$ cat src/rtl/uart_echo_unit.sv
// 8N1 UART loopback: receiver, one-byte holding buffer and transmitter; counts accepted bytes.
// Define UART_ECHO_FRAME_CHECK_EN to discard frames whose stop bit samples low.
module uart_echo_unit #(
  parameter int unsigned clock_frequency = 12000000,
  parameter int unsigned baud_rate       = 9600
) (
  input  logic       clk,
  input  logic       rst_n,
  input  logic       rx,
  output logic       tx,
  output logic [7:0] byte_cnt
);

  localparam int unsigned BIT_CLKS = clock_frequency / baud_rate;
  localparam int CNT_W = (BIT_CLKS > 2) ? $clog2(BIT_CLKS) : 1;
  localparam logic [CNT_W-1:0] BIT_LAST  = CNT_W'(BIT_CLKS - 1);
  localparam logic [CNT_W-1:0] HALF_LAST = CNT_W'(BIT_CLKS / 2 - 1);

  typedef enum logic [1:0] {RX_IDLE, RX_START, RX_DATA, RX_STOP} rx_state_e;
  typedef enum logic [1:0] {TX_IDLE, TX_START, TX_DATA, TX_STOP} tx_state_e;

  logic             rx_meta_q, rx_sync_q, rx_prev_q;
  rx_state_e        rx_state_q;
  logic [CNT_W-1:0] rx_cnt_q;
  logic [2:0]       rx_bit_q;
  logic [7:0]       rx_shift_q;
  logic [7:0]       byte_cnt_q;

  logic [7:0]       buf_q;
  logic             buf_full_q;
  logic             buf_full_d;
  logic             buf_write_d;

  tx_state_e        tx_state_q;
  logic [CNT_W-1:0] tx_cnt_q;
  logic [2:0]       tx_bit_q;
  logic [7:0]       tx_shift_q;
  logic             tx_q;

  logic             rx_stop_ok;
  logic             rx_accept;
  logic             tx_load;

  always_ff @(posedge clk or negedge rst_n) begin
    if (!rst_n) begin
      rx_meta_q <= 1'b1;
      rx_sync_q <= 1'b1;
      rx_prev_q <= 1'b1;
    end else begin
      rx_meta_q <= rx;
      rx_sync_q <= rx_meta_q;
      rx_prev_q <= rx_sync_q;
    end
  end

`ifdef UART_ECHO_FRAME_CHECK_EN
  assign rx_stop_ok = rx_sync_q;
`else
  assign rx_stop_ok = 1'b1;
`endif

  assign rx_accept = (rx_state_q == RX_STOP) && (rx_cnt_q == '0) && rx_stop_ok;

  // Re-arming at mid-stop-bit lets a back-to-back start edge be caught; a line
  // still low after a bad stop bit produces no falling edge until it goes high.
  always_ff @(posedge clk or negedge rst_n) begin
    if (!rst_n) begin
      rx_state_q <= RX_IDLE;
      rx_cnt_q   <= '0;
      rx_bit_q   <= '0;
      rx_shift_q <= '0;
      byte_cnt_q <= '0;
    end else begin
      if (rx_accept) byte_cnt_q <= byte_cnt_q + 8'd1;
      case (rx_state_q)
        RX_IDLE: begin
          if (rx_prev_q && !rx_sync_q) begin
            rx_state_q <= RX_START;
            rx_cnt_q   <= HALF_LAST;
          end
        end
        RX_START: begin
          if (rx_cnt_q == '0) begin
            if (rx_sync_q) begin
              rx_state_q <= RX_IDLE;
            end else begin
              rx_state_q <= RX_DATA;
              rx_cnt_q   <= BIT_LAST;
              rx_bit_q   <= '0;
            end
          end else begin
            rx_cnt_q <= rx_cnt_q - CNT_W'(1);
          end
        end
        RX_DATA: begin
          if (rx_cnt_q == '0) begin
            rx_shift_q <= {rx_sync_q, rx_shift_q[7:1]};
            rx_cnt_q   <= BIT_LAST;
            if (rx_bit_q == 3'd7) rx_state_q <= RX_STOP;
            else                  rx_bit_q   <= rx_bit_q + 3'd1;
          end else begin
            rx_cnt_q <= rx_cnt_q - CNT_W'(1);
          end
        end
        RX_STOP: begin
          if (rx_cnt_q == '0) rx_state_q <= RX_IDLE;
          else                rx_cnt_q   <= rx_cnt_q - CNT_W'(1);
        end
        default: rx_state_q <= RX_IDLE;
      endcase
    end
  end

  assign tx_load = buf_full_q &&
                   ((tx_state_q == TX_IDLE) || ((tx_state_q == TX_STOP) && (tx_cnt_q == '0)));

  always_comb begin
    buf_write_d = rx_accept && (!buf_full_q || tx_load);
    buf_full_d  = buf_full_q;
    if (buf_write_d)  buf_full_d = 1'b1;
    else if (tx_load) buf_full_d = 1'b0;
  end

  always_ff @(posedge clk or negedge rst_n) begin
    if (!rst_n) begin
      buf_q      <= '0;
      buf_full_q <= 1'b0;
    end else begin
      buf_full_q <= buf_full_d;
      if (buf_write_d) buf_q <= rx_shift_q;
    end
  end

  // The next start bit is launched straight out of the stop bit so back-to-back
  // echoes keep exactly the incoming frame rate.
  always_ff @(posedge clk or negedge rst_n) begin
    if (!rst_n) begin
      tx_state_q <= TX_IDLE;
      tx_cnt_q   <= '0;
      tx_bit_q   <= '0;
      tx_shift_q <= '0;
      tx_q       <= 1'b1;
    end else begin
      case (tx_state_q)
        TX_IDLE: begin
          if (tx_load) begin
            tx_shift_q <= buf_q;
            tx_q       <= 1'b0;
            tx_cnt_q   <= BIT_LAST;
            tx_state_q <= TX_START;
          end
        end
        TX_START: begin
          if (tx_cnt_q == '0) begin
            tx_q       <= tx_shift_q[0];
            tx_shift_q <= {1'b0, tx_shift_q[7:1]};
            tx_bit_q   <= '0;
            tx_cnt_q   <= BIT_LAST;
            tx_state_q <= TX_DATA;
          end else begin
            tx_cnt_q <= tx_cnt_q - CNT_W'(1);
          end
        end
        TX_DATA: begin
          if (tx_cnt_q == '0) begin
            tx_cnt_q <= BIT_LAST;
            if (tx_bit_q == 3'd7) begin
              tx_q       <= 1'b1;
              tx_state_q <= TX_STOP;
            end else begin
              tx_q       <= tx_shift_q[0];
              tx_shift_q <= {1'b0, tx_shift_q[7:1]};
              tx_bit_q   <= tx_bit_q + 3'd1;
            end
          end else begin
            tx_cnt_q <= tx_cnt_q - CNT_W'(1);
          end
        end
        TX_STOP: begin
          if (tx_cnt_q == '0) begin
            if (tx_load) begin
              tx_shift_q <= buf_q;
              tx_q       <= 1'b0;
              tx_cnt_q   <= BIT_LAST;
              tx_state_q <= TX_START;
            end else begin
              tx_state_q <= TX_IDLE;
            end
          end else begin
            tx_cnt_q <= tx_cnt_q - CNT_W'(1);
          end
        end
        default: tx_state_q <= TX_IDLE;
      endcase
    end
  end

  assign tx       = tx_q;
  assign byte_cnt = byte_cnt_q;

endmodule

$ cat config.mk
export PLATFORM = ihp-sg13g2
export DESIGN_NAME = uart_echo_unit
export DESIGN_NICKNAME = d
export VERILOG_FILES = /design/src/rtl/uart_echo_unit.sv
export SDC_FILE = /design/constraint.sdc
export NUM_CORES = 1
export LEC_CHECK = 0
export BUFFER_PORTS_ARGS = -buffer_cell sg13g2_buf_2
export CORE_MARGIN = 35
export CORE_UTILIZATION = 50
export CTS_CLUSTER_DIAMETER = 50
export DETAILED_ROUTE_END_ITERATION = 6
export PLACE_DENSITY = 0.78
export SYNTH_ARGS = -nofsm -noshare
export SYNTH_HDL_FRONTEND = slang
export SYNTH_SLANG_ARGS = --single-unit
$ cat constraint.sdc
create_clock -name clk -period 2.3 [get_ports clk]
set_input_delay 0.46 -clock clk [delete_from_list [all_inputs] [get_ports clk]]
set_output_delay 0.46 -clock clk [all_outputs]
set_load 0.05 [all_outputs]
==> results.ini, run 1 <==
[run_status]
outcome = complete, but fails checks
violations = fanout limit

[pwr]
ir_drop_v = 0.00438
power_density_nw_per_um2 = 475
leakage_nw = 349

[cts]
ctsHoldBuffers = 0
h-tree-depth = 4
clk_latency_ps = 330
postCtsSetupRepairBufs = 0
clk_path_buf_depth = 2
clock_sinks = 69
path_clk_slew_ps = 30
cts_root_buffer = buf_4
tritoncts = built
cts_resized = 0
cts-buffers-inserted = 17

[placement]
portBuffers = 11
preCtsSetupSlack_ps = 608
placed_area_sq_um = 6290
place_congestion = 0.474
hpwl_um = 6640

[worst_setup_path]
cp.arrival_ps = 1920
rr_endpoint = buf_q[4]
reg2reg_slack_ps = 600
cp-endpoint = buf_q[4]
worstReg2RegStart = rx_cnt_q[0]
worstSetupEndpointType = flip-flop
crit_path_start_kind = flip-flop
r2r_cells = 6
required_ps = 2510
crit_type = flip-flop to flip-flop
crit_path_max_fanout = 8
cp-startpoint = rx_cnt_q[0]

[yosys]
synth.distinct_cells = 32
syn_inst = 334
ys_seq_elements = 69
syn_avg_cell_area_sq_um = 18.3
yosys_warnings = 1
syn_area_sq_um = 6110
ys_seq_area_share_pct = 55.3
synth_fp_nets = 337

[finish]
most-common-layout-cells = dfrbpq_1 (69), o21ai_1 (36), nand2_1 (31)
drive_gt1_share_pct = 8.57
fillerInstances = 595
stdcell_area_sq_um = 6740
area_delta_synth_final_pct = 10.2
final_nets = 379
diodes = 0
layout_commonest_cell = dfrbpq_1

[floorplanning]
num_rows = 28
initial_core_util_pct = 52.3
dieHeight_um = 181
tap_cells = 0
core-area_sq_um = 11700
pin_count = 12
die_area_sq_um = 32600
die-width_um = 181

[sta]
period_share_pct = 74.0
maxSlewViolCount = 0
finalHoldViolations = 0
worst_slack_ps = 599
drv_fanout = 1
slew_headroom_pct = 86.6
min_period_ps = 1700
finalClockSkew_ps = 5.34
tightest_slew_ps = 336
max_clock_freq_mhz = 588
rsz0062_at_grt = false
timing.hold.ws_ps = 193
setup_viol = 0
setup_tns_ps = 0

[worst_hold_path]
min_path_type = flip-flop to flip-flop

[routing]
wl_metal4_um = 226
wirelength_um = 8900
first_pass_iters = 4
route.detailed.drc = 0
viasPerCell = 6.47
wl_per_cell_um = 23.1
vias = 2490
drt_iter0_drc = 130
route.metal3.wl_um = 3790
wl_metal2_um = 4890
postRouteAntennaNets = 0

[grt]
metal2_usage_pct = 9.46
antenna_found_initial = 0
use_metal3_pct = 5.90
use_metal4_pct = 0.0263
grt_pass1_vias = 2519
grt_first_pass_wirelength_um = 14700
grt_usage_pct = 3.75
grt_start_max_net_pins = 17
grt-ovfl-total = 0
busiest_layer = Metal2

[flow_run]
drv_cap = 0

==> cell usage after synthesis <==
cell	n	share of area, %
nand2_2	1	0.18
a22oi_1	5	0.89
nor3_2	1	0.27
nand4_1	7	1.2
mux2_1	30	8.9
or3_1	2	0.42
nor4_1	6	1.1
a21oi_2	1	0.24
buf_2	4	0.59
and3_1	3	0.62
nand2_1	31	3.7
nor2b_1	4	0.59
nand2b_1	3	0.45
nor4_2	1	0.36
buf_1	8	0.95
dfrbpq_1	69	55
xnor2_1	9	2.1
or2_1	4	0.59
nor2_2	1	0.18
a21o_1	4	0.83
buf_4	1	0.24
and2_1	1	0.15
xor2_1	4	0.95
and4_1	1	0.24
o21ai_1	36	5.3
a221oi_1	5	1.2
nor3_1	12	1.8
nor2_1	27	3.2
nand3_1	11	1.6
inv_1	16	1.4
a21oi_1	20	3.0
or4_1	6	1.4
==> critical path, cell delays in order (launching register included) <==
cell and delay, ps:
dfrbpq_1 230, or4_1 300, buf_1 160, nor3_2 230, nand3_1 230, nor2_2 240, mux2_1 210
==> cell families (layout without fill, tap and decap cells) <==
family / Yosys count / count (layout) / share of synthesized area (%)
compound gates: 71 / 71 / 11.5
mux: 30 / 30 / 8.90
xor+xnor: 13 / 13 / 3.09
flops: 69 / 69 / 55.3
buf+inv: 29 / 80 / 3.20
simple gates: 122 / 122 / 18.1
==> final cells by class <==
| cell class | count | area, sq um | area share (%) |
|---|---|---|---|
| clock buffers | 17 | 392 | 5.82 |
| clock inverters | 11 | 59.9 | 0.889 |
| multi-input cells | 236 | 2540 | 37.7 |
| repair buffers | 36 | 281 | 4.17 |
| inverters | 16 | 87.1 | 1.29 |
| flip-flops and latches | 69 | 3380 | 50.2 |
==> layer usage <==
metal   part of all wire (%)  up-vias
Metal1                     -     1333
Metal2                    55     1097
Metal3                    43       60
Metal4                   2.5        0
Metal5                     0        -
==> sequential cells by signal, summed over array words and instances, names as in the netlist <==
name / count
rx_cnt_q: 11
tx_cnt_q: 11
rx_bit_q: 3
rx_sync_q: 1
tx_bit_q: 3
tx_state_q: 2
byte_cnt: 8
rx_shift_q: 8
rx_prev_q: 1
rx_meta_q: 1
buf_q: 8
buf_full_q: 1
rx_state_q: 2
tx: 1
tx_shift_q: 8
==> power by group <==
group | total [mW] | switching (mW) | internal (mW)
Clock | 0.865 | 0.327 | 0.538
Sequential | 1.88 | 0.0779 | 1.80
Combinational | 0.453 | 0.291 | 0.162
==> per-stage QoR <==
step / total power [mW] / utilization [%] / instances
floorplan: 2.24 / - / 334
global route: 3.33 / 57.7 / 385
detailed placement: 2.34 / 53.8 / 357
finish: 3.20 / 57.7 / 385
global placement: 2.33 / 53.8 / 357
CTS: 3.21 / 57.7 / 385
==> how the worst min path moves through the flow <==
stage / startpoint / to / slack [ps] / cells after the start
finish: rx_meta_q / rx_sync_q / 190 / 0
global route: rx_meta_q / rx_sync_q / 190 / 0
CTS: rx_meta_q / rx_sync_q / 190 / 0
detailed placement: rx_meta_q / rx_sync_q / 180 / 0
global placement: rx_meta_q / rx_sync_q / 180 / 0
floorplan: rx_meta_q / rx_sync_q / 180 / 0
Note: power is estimated with default switching activity, not from simulation.
==> run 2, diff against run 1 <==
==> constraint.sdc (replaced) <==
create_clock -name clk -period 1.7 [get_ports clk]
set_input_delay 0.34 -clock clk [delete_from_list [all_inputs] [get_ports clk]]
set_output_delay 0.34 -clock clk [all_outputs]
set_load 0.05 [all_outputs]
==> run 2 against run 1 <==
  * The run still ends with fanout limit unresolved
  * Clock skew about the same
  * Clock power grew 36%
  * Sequential power grew 36%
  * Sequential share of layout area about the same
==> results.ini, run 2 (same netlist as run 1, synthesis figures left out) <==
[grt]
grt_start_max_net_pins = 17  ; unchanged
grt_first_pass_wirelength_um = 15400  ; +4.9%
antenna_found_initial = 0  ; unchanged
grt-ovfl-total = 0  ; unchanged
grt_usage_pct = 3.99  ; +0.23 points
grt_pass1_vias = 2472  ; -1.9%

[finish]
most-common-layout-cells = dfrbpq_1 (69), o21ai_1 (36), nand2_1 (31)
final_nets = 378  ; -0.26%
diodes = 0  ; unchanged
stdcell_area_sq_um = 6740  ; about the same
area_delta_synth_final_pct = 10.2  ; about the same
largest_registers = rx_cnt_q x11, tx_cnt_q x11
layout_commonest_cell = dfrbpq_1
drive_gt1_share_pct = 9.11  ; +0.54 points

[worst_setup_path]
crit_type = flip-flop to flip-flop
required_ps = 1910  ; -600 ps
cpPeakStageDelay_ps = 330  ; +30 ps
cp_cell_sequence = or4_1, or4_1, a21oi_2, nand2b_1, mux2_1
crit_path_max_fanout = 8  ; unchanged
cp.arrival_ps = 1720  ; -200 ps
crit_slowest_cell = or4_1
worstSetupEndpointType = flip-flop
crit_path_start_kind = flip-flop
cpMostUsedCell = or4_1

[sta]
setup_tns_ps = 0  ; unchanged
slew_headroom_pct = 86.0  ; -0.55 points
period_share_pct = 88.7  ; +15 points
max_clock_freq_mhz = 663  ; +13%
timing.hold.ws_ps = 114  ; -79.2 ps
finalHoldViolations = 0  ; unchanged
maxSlewViolCount = 0  ; unchanged
finalClockSkew_ps = 5.04  ; -0.307 ps
drv_fanout = 1  ; unchanged
min_period_ps = 1510  ; -193 ps
rsz0062_at_grt = false
tightest_slew_ps = 350  ; +13.7 ps
setup_viol = 0  ; unchanged

[run_status]
outcome = complete, but fails checks
violations = fanout limit

[routing]
wl_metal2_um = 5230  ; +7.1%
postRouteAntennaNets = 0  ; unchanged
wl_per_cell_um = 24.4  ; +5.6%
route.metal3.wl_um = 3910  ; +3.1%
first_pass_iters = 4  ; unchanged
vias = 2507  ; +0.68%
route.detailed.drc = 0  ; unchanged
wl_metal4_um = 242  ; +7.1%
viasPerCell = 6.53  ; +0.94%
wirelength_um = 9380  ; +5.4%
drt_iter0_drc = 150  ; +15%

[floorplanning]
num_rows = 28  ; unchanged
die_area_sq_um = 32600  ; unchanged
tap_cells = 0  ; unchanged
initial_core_util_pct = 52.3  ; unchanged
core-area_sq_um = 11700  ; unchanged
pin_count = 12  ; unchanged
dieHeight_um = 181  ; unchanged
die-width_um = 181  ; unchanged

[cts]
clk_latency_ps = 330  ; about the same
cts_resized = 0  ; unchanged
ctsHoldBuffers = 0  ; unchanged
clk_path_buf_depth = 2  ; unchanged
h-tree-depth = 4  ; unchanged
cts-buffers-inserted = 17  ; unchanged
cts_root_buffer = buf_4
postCtsSetupRepairBufs = 0  ; unchanged
path_clk_slew_ps = 30  ; about the same
tritoncts = built
clock_sinks = 69  ; unchanged

[placement]
placed_area_sq_um = 6290  ; about the same
hpwl_um = 6990  ; +5.3%
portBuffers = 11  ; unchanged
place_congestion = 0.474  ; about the same

[pwr]
power_density_nw_per_um2 = 645  ; +36%
leakage_nw = 350  ; +0.39%
ir_drop_v = 0.00481  ; +9.9%
p_total_mw = 4.35  ; +36%

[worst_hold_path]
min_path_type = input port to flip-flop

[flow_run]
drv_cap = 0  ; unchanged

run 2: area by class of cell:
cell class / instances / area, sq um
clock buffer: 17 / 392
clock inverter: 11 / 59.9
fill: 592 / 4940
inverter: 16 / 87.1
multi-input combinational: 236 / 2540
sequential: 69 / 3380
timing repair buffer: 35 / 283
run 2: metrics by stage:
stage	util [%]	setup slack, ps	cells
floorplan	-	395	334
global placement	53.8	287	356
detailed placement	53.8	218	356
CTS	57.7	201	384
global route	57.7	81.3	384
finish	57.7	192	384
run 2: final timing paths:
path,cells after the start,slack [ps],startpoint,end
setup / recovery,5,190,tx_cnt_q[0],tx_shift_q[3]
hold / removal,2,110,rx,rx_meta_q
setup reg to reg,5,190,tx_cnt_q[0],tx_shift_q[3]
hold reg to reg,0,200,rx_meta_q,rx_sync_q
max in group asynchronous,3,1000,rst_n,tx_cnt_q[3]
min in group asynchronous,1,260,rst_n,rx_cnt_q[5]
run 2: critical path: cells and delay by family, from the launching register on:
family,cells,cell delay [ps]
AO/OA/AOI/OAI,1,120
AND/OR/NAND/NOR,3,850
flip-flops,1,210
multiplexers,1,200
run 2: power breakdown:
group,internal [mW],switching (mW),total [mW]
registers,2.44,0.114,2.55
clock network,0.728,0.448,1.18
logic,0.224,0.400,0.623
total,3.39,0.961,4.35
run 2: per-layer routing:
metal	track usage (%)	up-vias	share of wire, %
Metal5	0	-	0
Metal4	0.0263	0	2.6
Metal3	6.10	61	42
Metal2	10.2	1114	56
Metal1	-	1332	-
==> run 3, diff against run 2 <==
--- a/config.mk
+++ b/config.mk
@@ -6,7 +6,6 @@
 export NUM_CORES = 1
 export LEC_CHECK = 0
 export BUFFER_PORTS_ARGS = -buffer_cell sg13g2_buf_2
-export CORE_MARGIN = 35
 export CORE_UTILIZATION = 50
 export CTS_CLUSTER_DIAMETER = 50
 export DETAILED_ROUTE_END_ITERATION = 6
==> constraint.sdc (replaced) <==
create_clock -name clk -period 1.7 [get_ports clk]
set_input_delay 0.51 -clock clk [delete_from_list [all_inputs] [get_ports clk]]
set_output_delay 0.51 -clock clk [all_outputs]
set_load 0.05 [all_outputs]
==> run 3 against run 2 <==
  * Clock skew shrank 0.54 ps
  * Cell area grew 0.27%
  * Utilization grew 0.41 points
  * The run still ends with fanout limit unresolved
  * Combinational power is essentially flat
  * Highest routed layer unchanged
  * Sequential share of layout area shrank 0.13 points
  * Fmax shrank 0.23%
  * Final cell count grew 0.78%
  * Via count grew 1.1%
  * Global-route usage grew 2.4 points
  * Clock power is essentially flat
==> results.ini, run 3 (same netlist as run 1, synthesis figures left out) <==
[worst_setup_path]
crit_type = flip-flop to flip-flop
cp.arrival_ps = 1730  ; about the same
crit_path_max_fanout = 8  ; unchanged
crit_slowest_cell = or4_1
required_ps = 1920  ; about the same
cp_cell_sequence = or4_1, or4_1, a21oi_2, nand2b_1, mux2_1
r2r_cells = 5  ; unchanged
cpPeakStageDelay_ps = 340  ; about the same
crit_path_start_kind = flip-flop
path_buf_inv = 0  ; unchanged
cpMostUsedCell = or4_1
worstSetupEndpointType = flip-flop
cp_top_family = simple AND/OR/NAND/NOR gates
reg2reg_slack_ps = 190  ; about the same
crit_cells = 5  ; unchanged

[routing]
wirelength_um = 9160  ; -2.3%
route.detailed.drc = 0  ; unchanged
wl_metal4_um = 409  ; +69%
vias = 2534  ; +1.1%
wl_per_cell_um = 23.7  ; -3.1%
route.metal3.wl_um = 3780  ; -3.2%
first_pass_iters = 4  ; unchanged
viasPerCell = 6.55  ; +0.29%
postRouteAntennaNets = 0  ; unchanged
drt_iter0_drc = 216  ; +44%
wl_metal2_um = 4970  ; -5.0%

[cts]
tritoncts = built
cts-buffers-inserted = 17  ; unchanged
postCtsSetupRepairBufs = 0  ; unchanged
clk_latency_ps = 340  ; about the same
cts_resized = 0  ; unchanged
clk_path_buf_depth = 2  ; unchanged
cts_root_buffer = buf_4
clock_sinks = 69  ; unchanged
h-tree-depth = 4  ; unchanged
ctsHoldBuffers = 0  ; unchanged
path_clk_slew_ps = 30  ; about the same

[finish]
multiInputGateArea_sq_um = 2540  ; unchanged
diodes = 0  ; unchanged
final_nets = 381  ; +0.79%
most-common-layout-cells = dfrbpq_1 (69), o21ai_1 (36), nand2_1 (31)
drive_gt1_share_pct = 9.30  ; +0.19 points
stdcell_area_sq_um = 6760  ; +0.27%
seqCellArea_sq_um = 3380  ; unchanged
layout_commonest_cell = dfrbpq_1
largest_registers = rx_cnt_q x11, tx_cnt_q x11
area_delta_synth_final_pct = 10.5
fillerInstances = 580  ; -2.0%

[sta]
timing.hold.ws_ps = 194  ; +80.3 ps
finalClockSkew_ps = 4.49  ; -0.542 ps
setup_viol = 0  ; unchanged
period_share_pct = 88.9  ; +0.20 points
min_period_ps = 1510  ; +3.47 ps
setup_tns_ps = 0  ; unchanged
maxSlewViolCount = 0  ; unchanged
slew_headroom_pct = 85.0  ; -1.0 points
tightest_slew_ps = 376  ; +26.0 ps
max_clock_freq_mhz = 661  ; -0.23%
finalHoldViolations = 0  ; unchanged
rsz0062_at_grt = false
drv_fanout = 1  ; unchanged

[floorplanning]
dieHeight_um = 146  ; -19%
core-area_sq_um = 11600  ; -0.43%
pin_count = 12  ; unchanged
initial_core_util_pct = 52.6  ; +0.23 points
num_rows = 28  ; unchanged
tap_cells = 0  ; unchanged
die_area_sq_um = 21200  ; -35%
die-width_um = 146  ; -19%

[worst_hold_path]
min_path_type = flip-flop to flip-flop
hold-path-cell-count = 0  ; -2

[pwr]
ir_drop_v = 0.00776  ; +61%
power_density_nw_per_um2 = 645  ; about the same
leakage_nw = 348  ; -0.48%

[flow_run]
drv_cap = 0  ; unchanged

[placement]
placed_area_sq_um = 6310  ; +0.29%
place_congestion = 0.453  ; -4.4%
portBuffers = 11  ; unchanged
hpwl_um = 6690  ; -4.4%

[grt]
grt_start_max_net_pins = 17  ; unchanged
grt-ovfl-total = 0  ; unchanged
antenna_found_initial = 0  ; unchanged
grt_first_pass_wirelength_um = 15400  ; -0.32%
grt_usage_pct = 6.38  ; +2.4 points
grt_pass1_vias = 2587  ; +4.7%

[run_status]
outcome = complete, but fails checks
violations = fanout limit

run 3: final cells by class:
class                           count  share of cell area [%]
Sequential cell                    69                    50.0
Clock inverter                     11                   0.886
Clock buffer                       17                    5.80
Timing Repair Buffer               38                    4.46
Inverter                           16                    1.29
Multi-Input combinational cell    236                    37.6
run 3: path summary, 6_finish.rpt:
check,startpoint,to
max,tx_cnt_q[1],tx_shift_q[1]
min reg2reg,rx_meta_q,rx_sync_q
min in group asynchronous,rst_n,rx_cnt_q[7]
max reg2reg,tx_cnt_q[1],tx_shift_q[1]
max in group asynchronous,rst_n,tx_cnt_q[5]
min,rx_meta_q,rx_sync_q
run 3: report_power, final:
part,total (mW),internal [mW],switching (mW)
sequential,2.56,2.44,0.121
clock,1.18,0.728,0.449
combinational,0.625,0.225,0.400
run 3: layer usage:
metal   global-route usage, %  up-vias  part of all wire, %
Metal5                      0        -                    0
Metal4                      0        0                  4.5
Metal3                   9.38       71                   41
Metal2                   17.1     1124                   54
Metal1                      -     1339                    -
run 3: per-stage QoR:
| step | power, mW | util, % | worst slack, ps | std cells |
|---|---|---|---|---|
| 3_3_place_gp | 3.15 | 54.2 | 232 | 359 |
| 5_1_grt | 4.55 | 58.1 | 67.1 | 387 |
| 2_1_floorplan | 3.03 | - | 395 | 334 |
| 4_1_cts | 4.37 | 58.1 | 176 | 387 |
| 6_report | 4.36 | 58.1 | 188 | 387 |
| 3_5_place_dp | 3.19 | 54.2 | 194 | 359 |
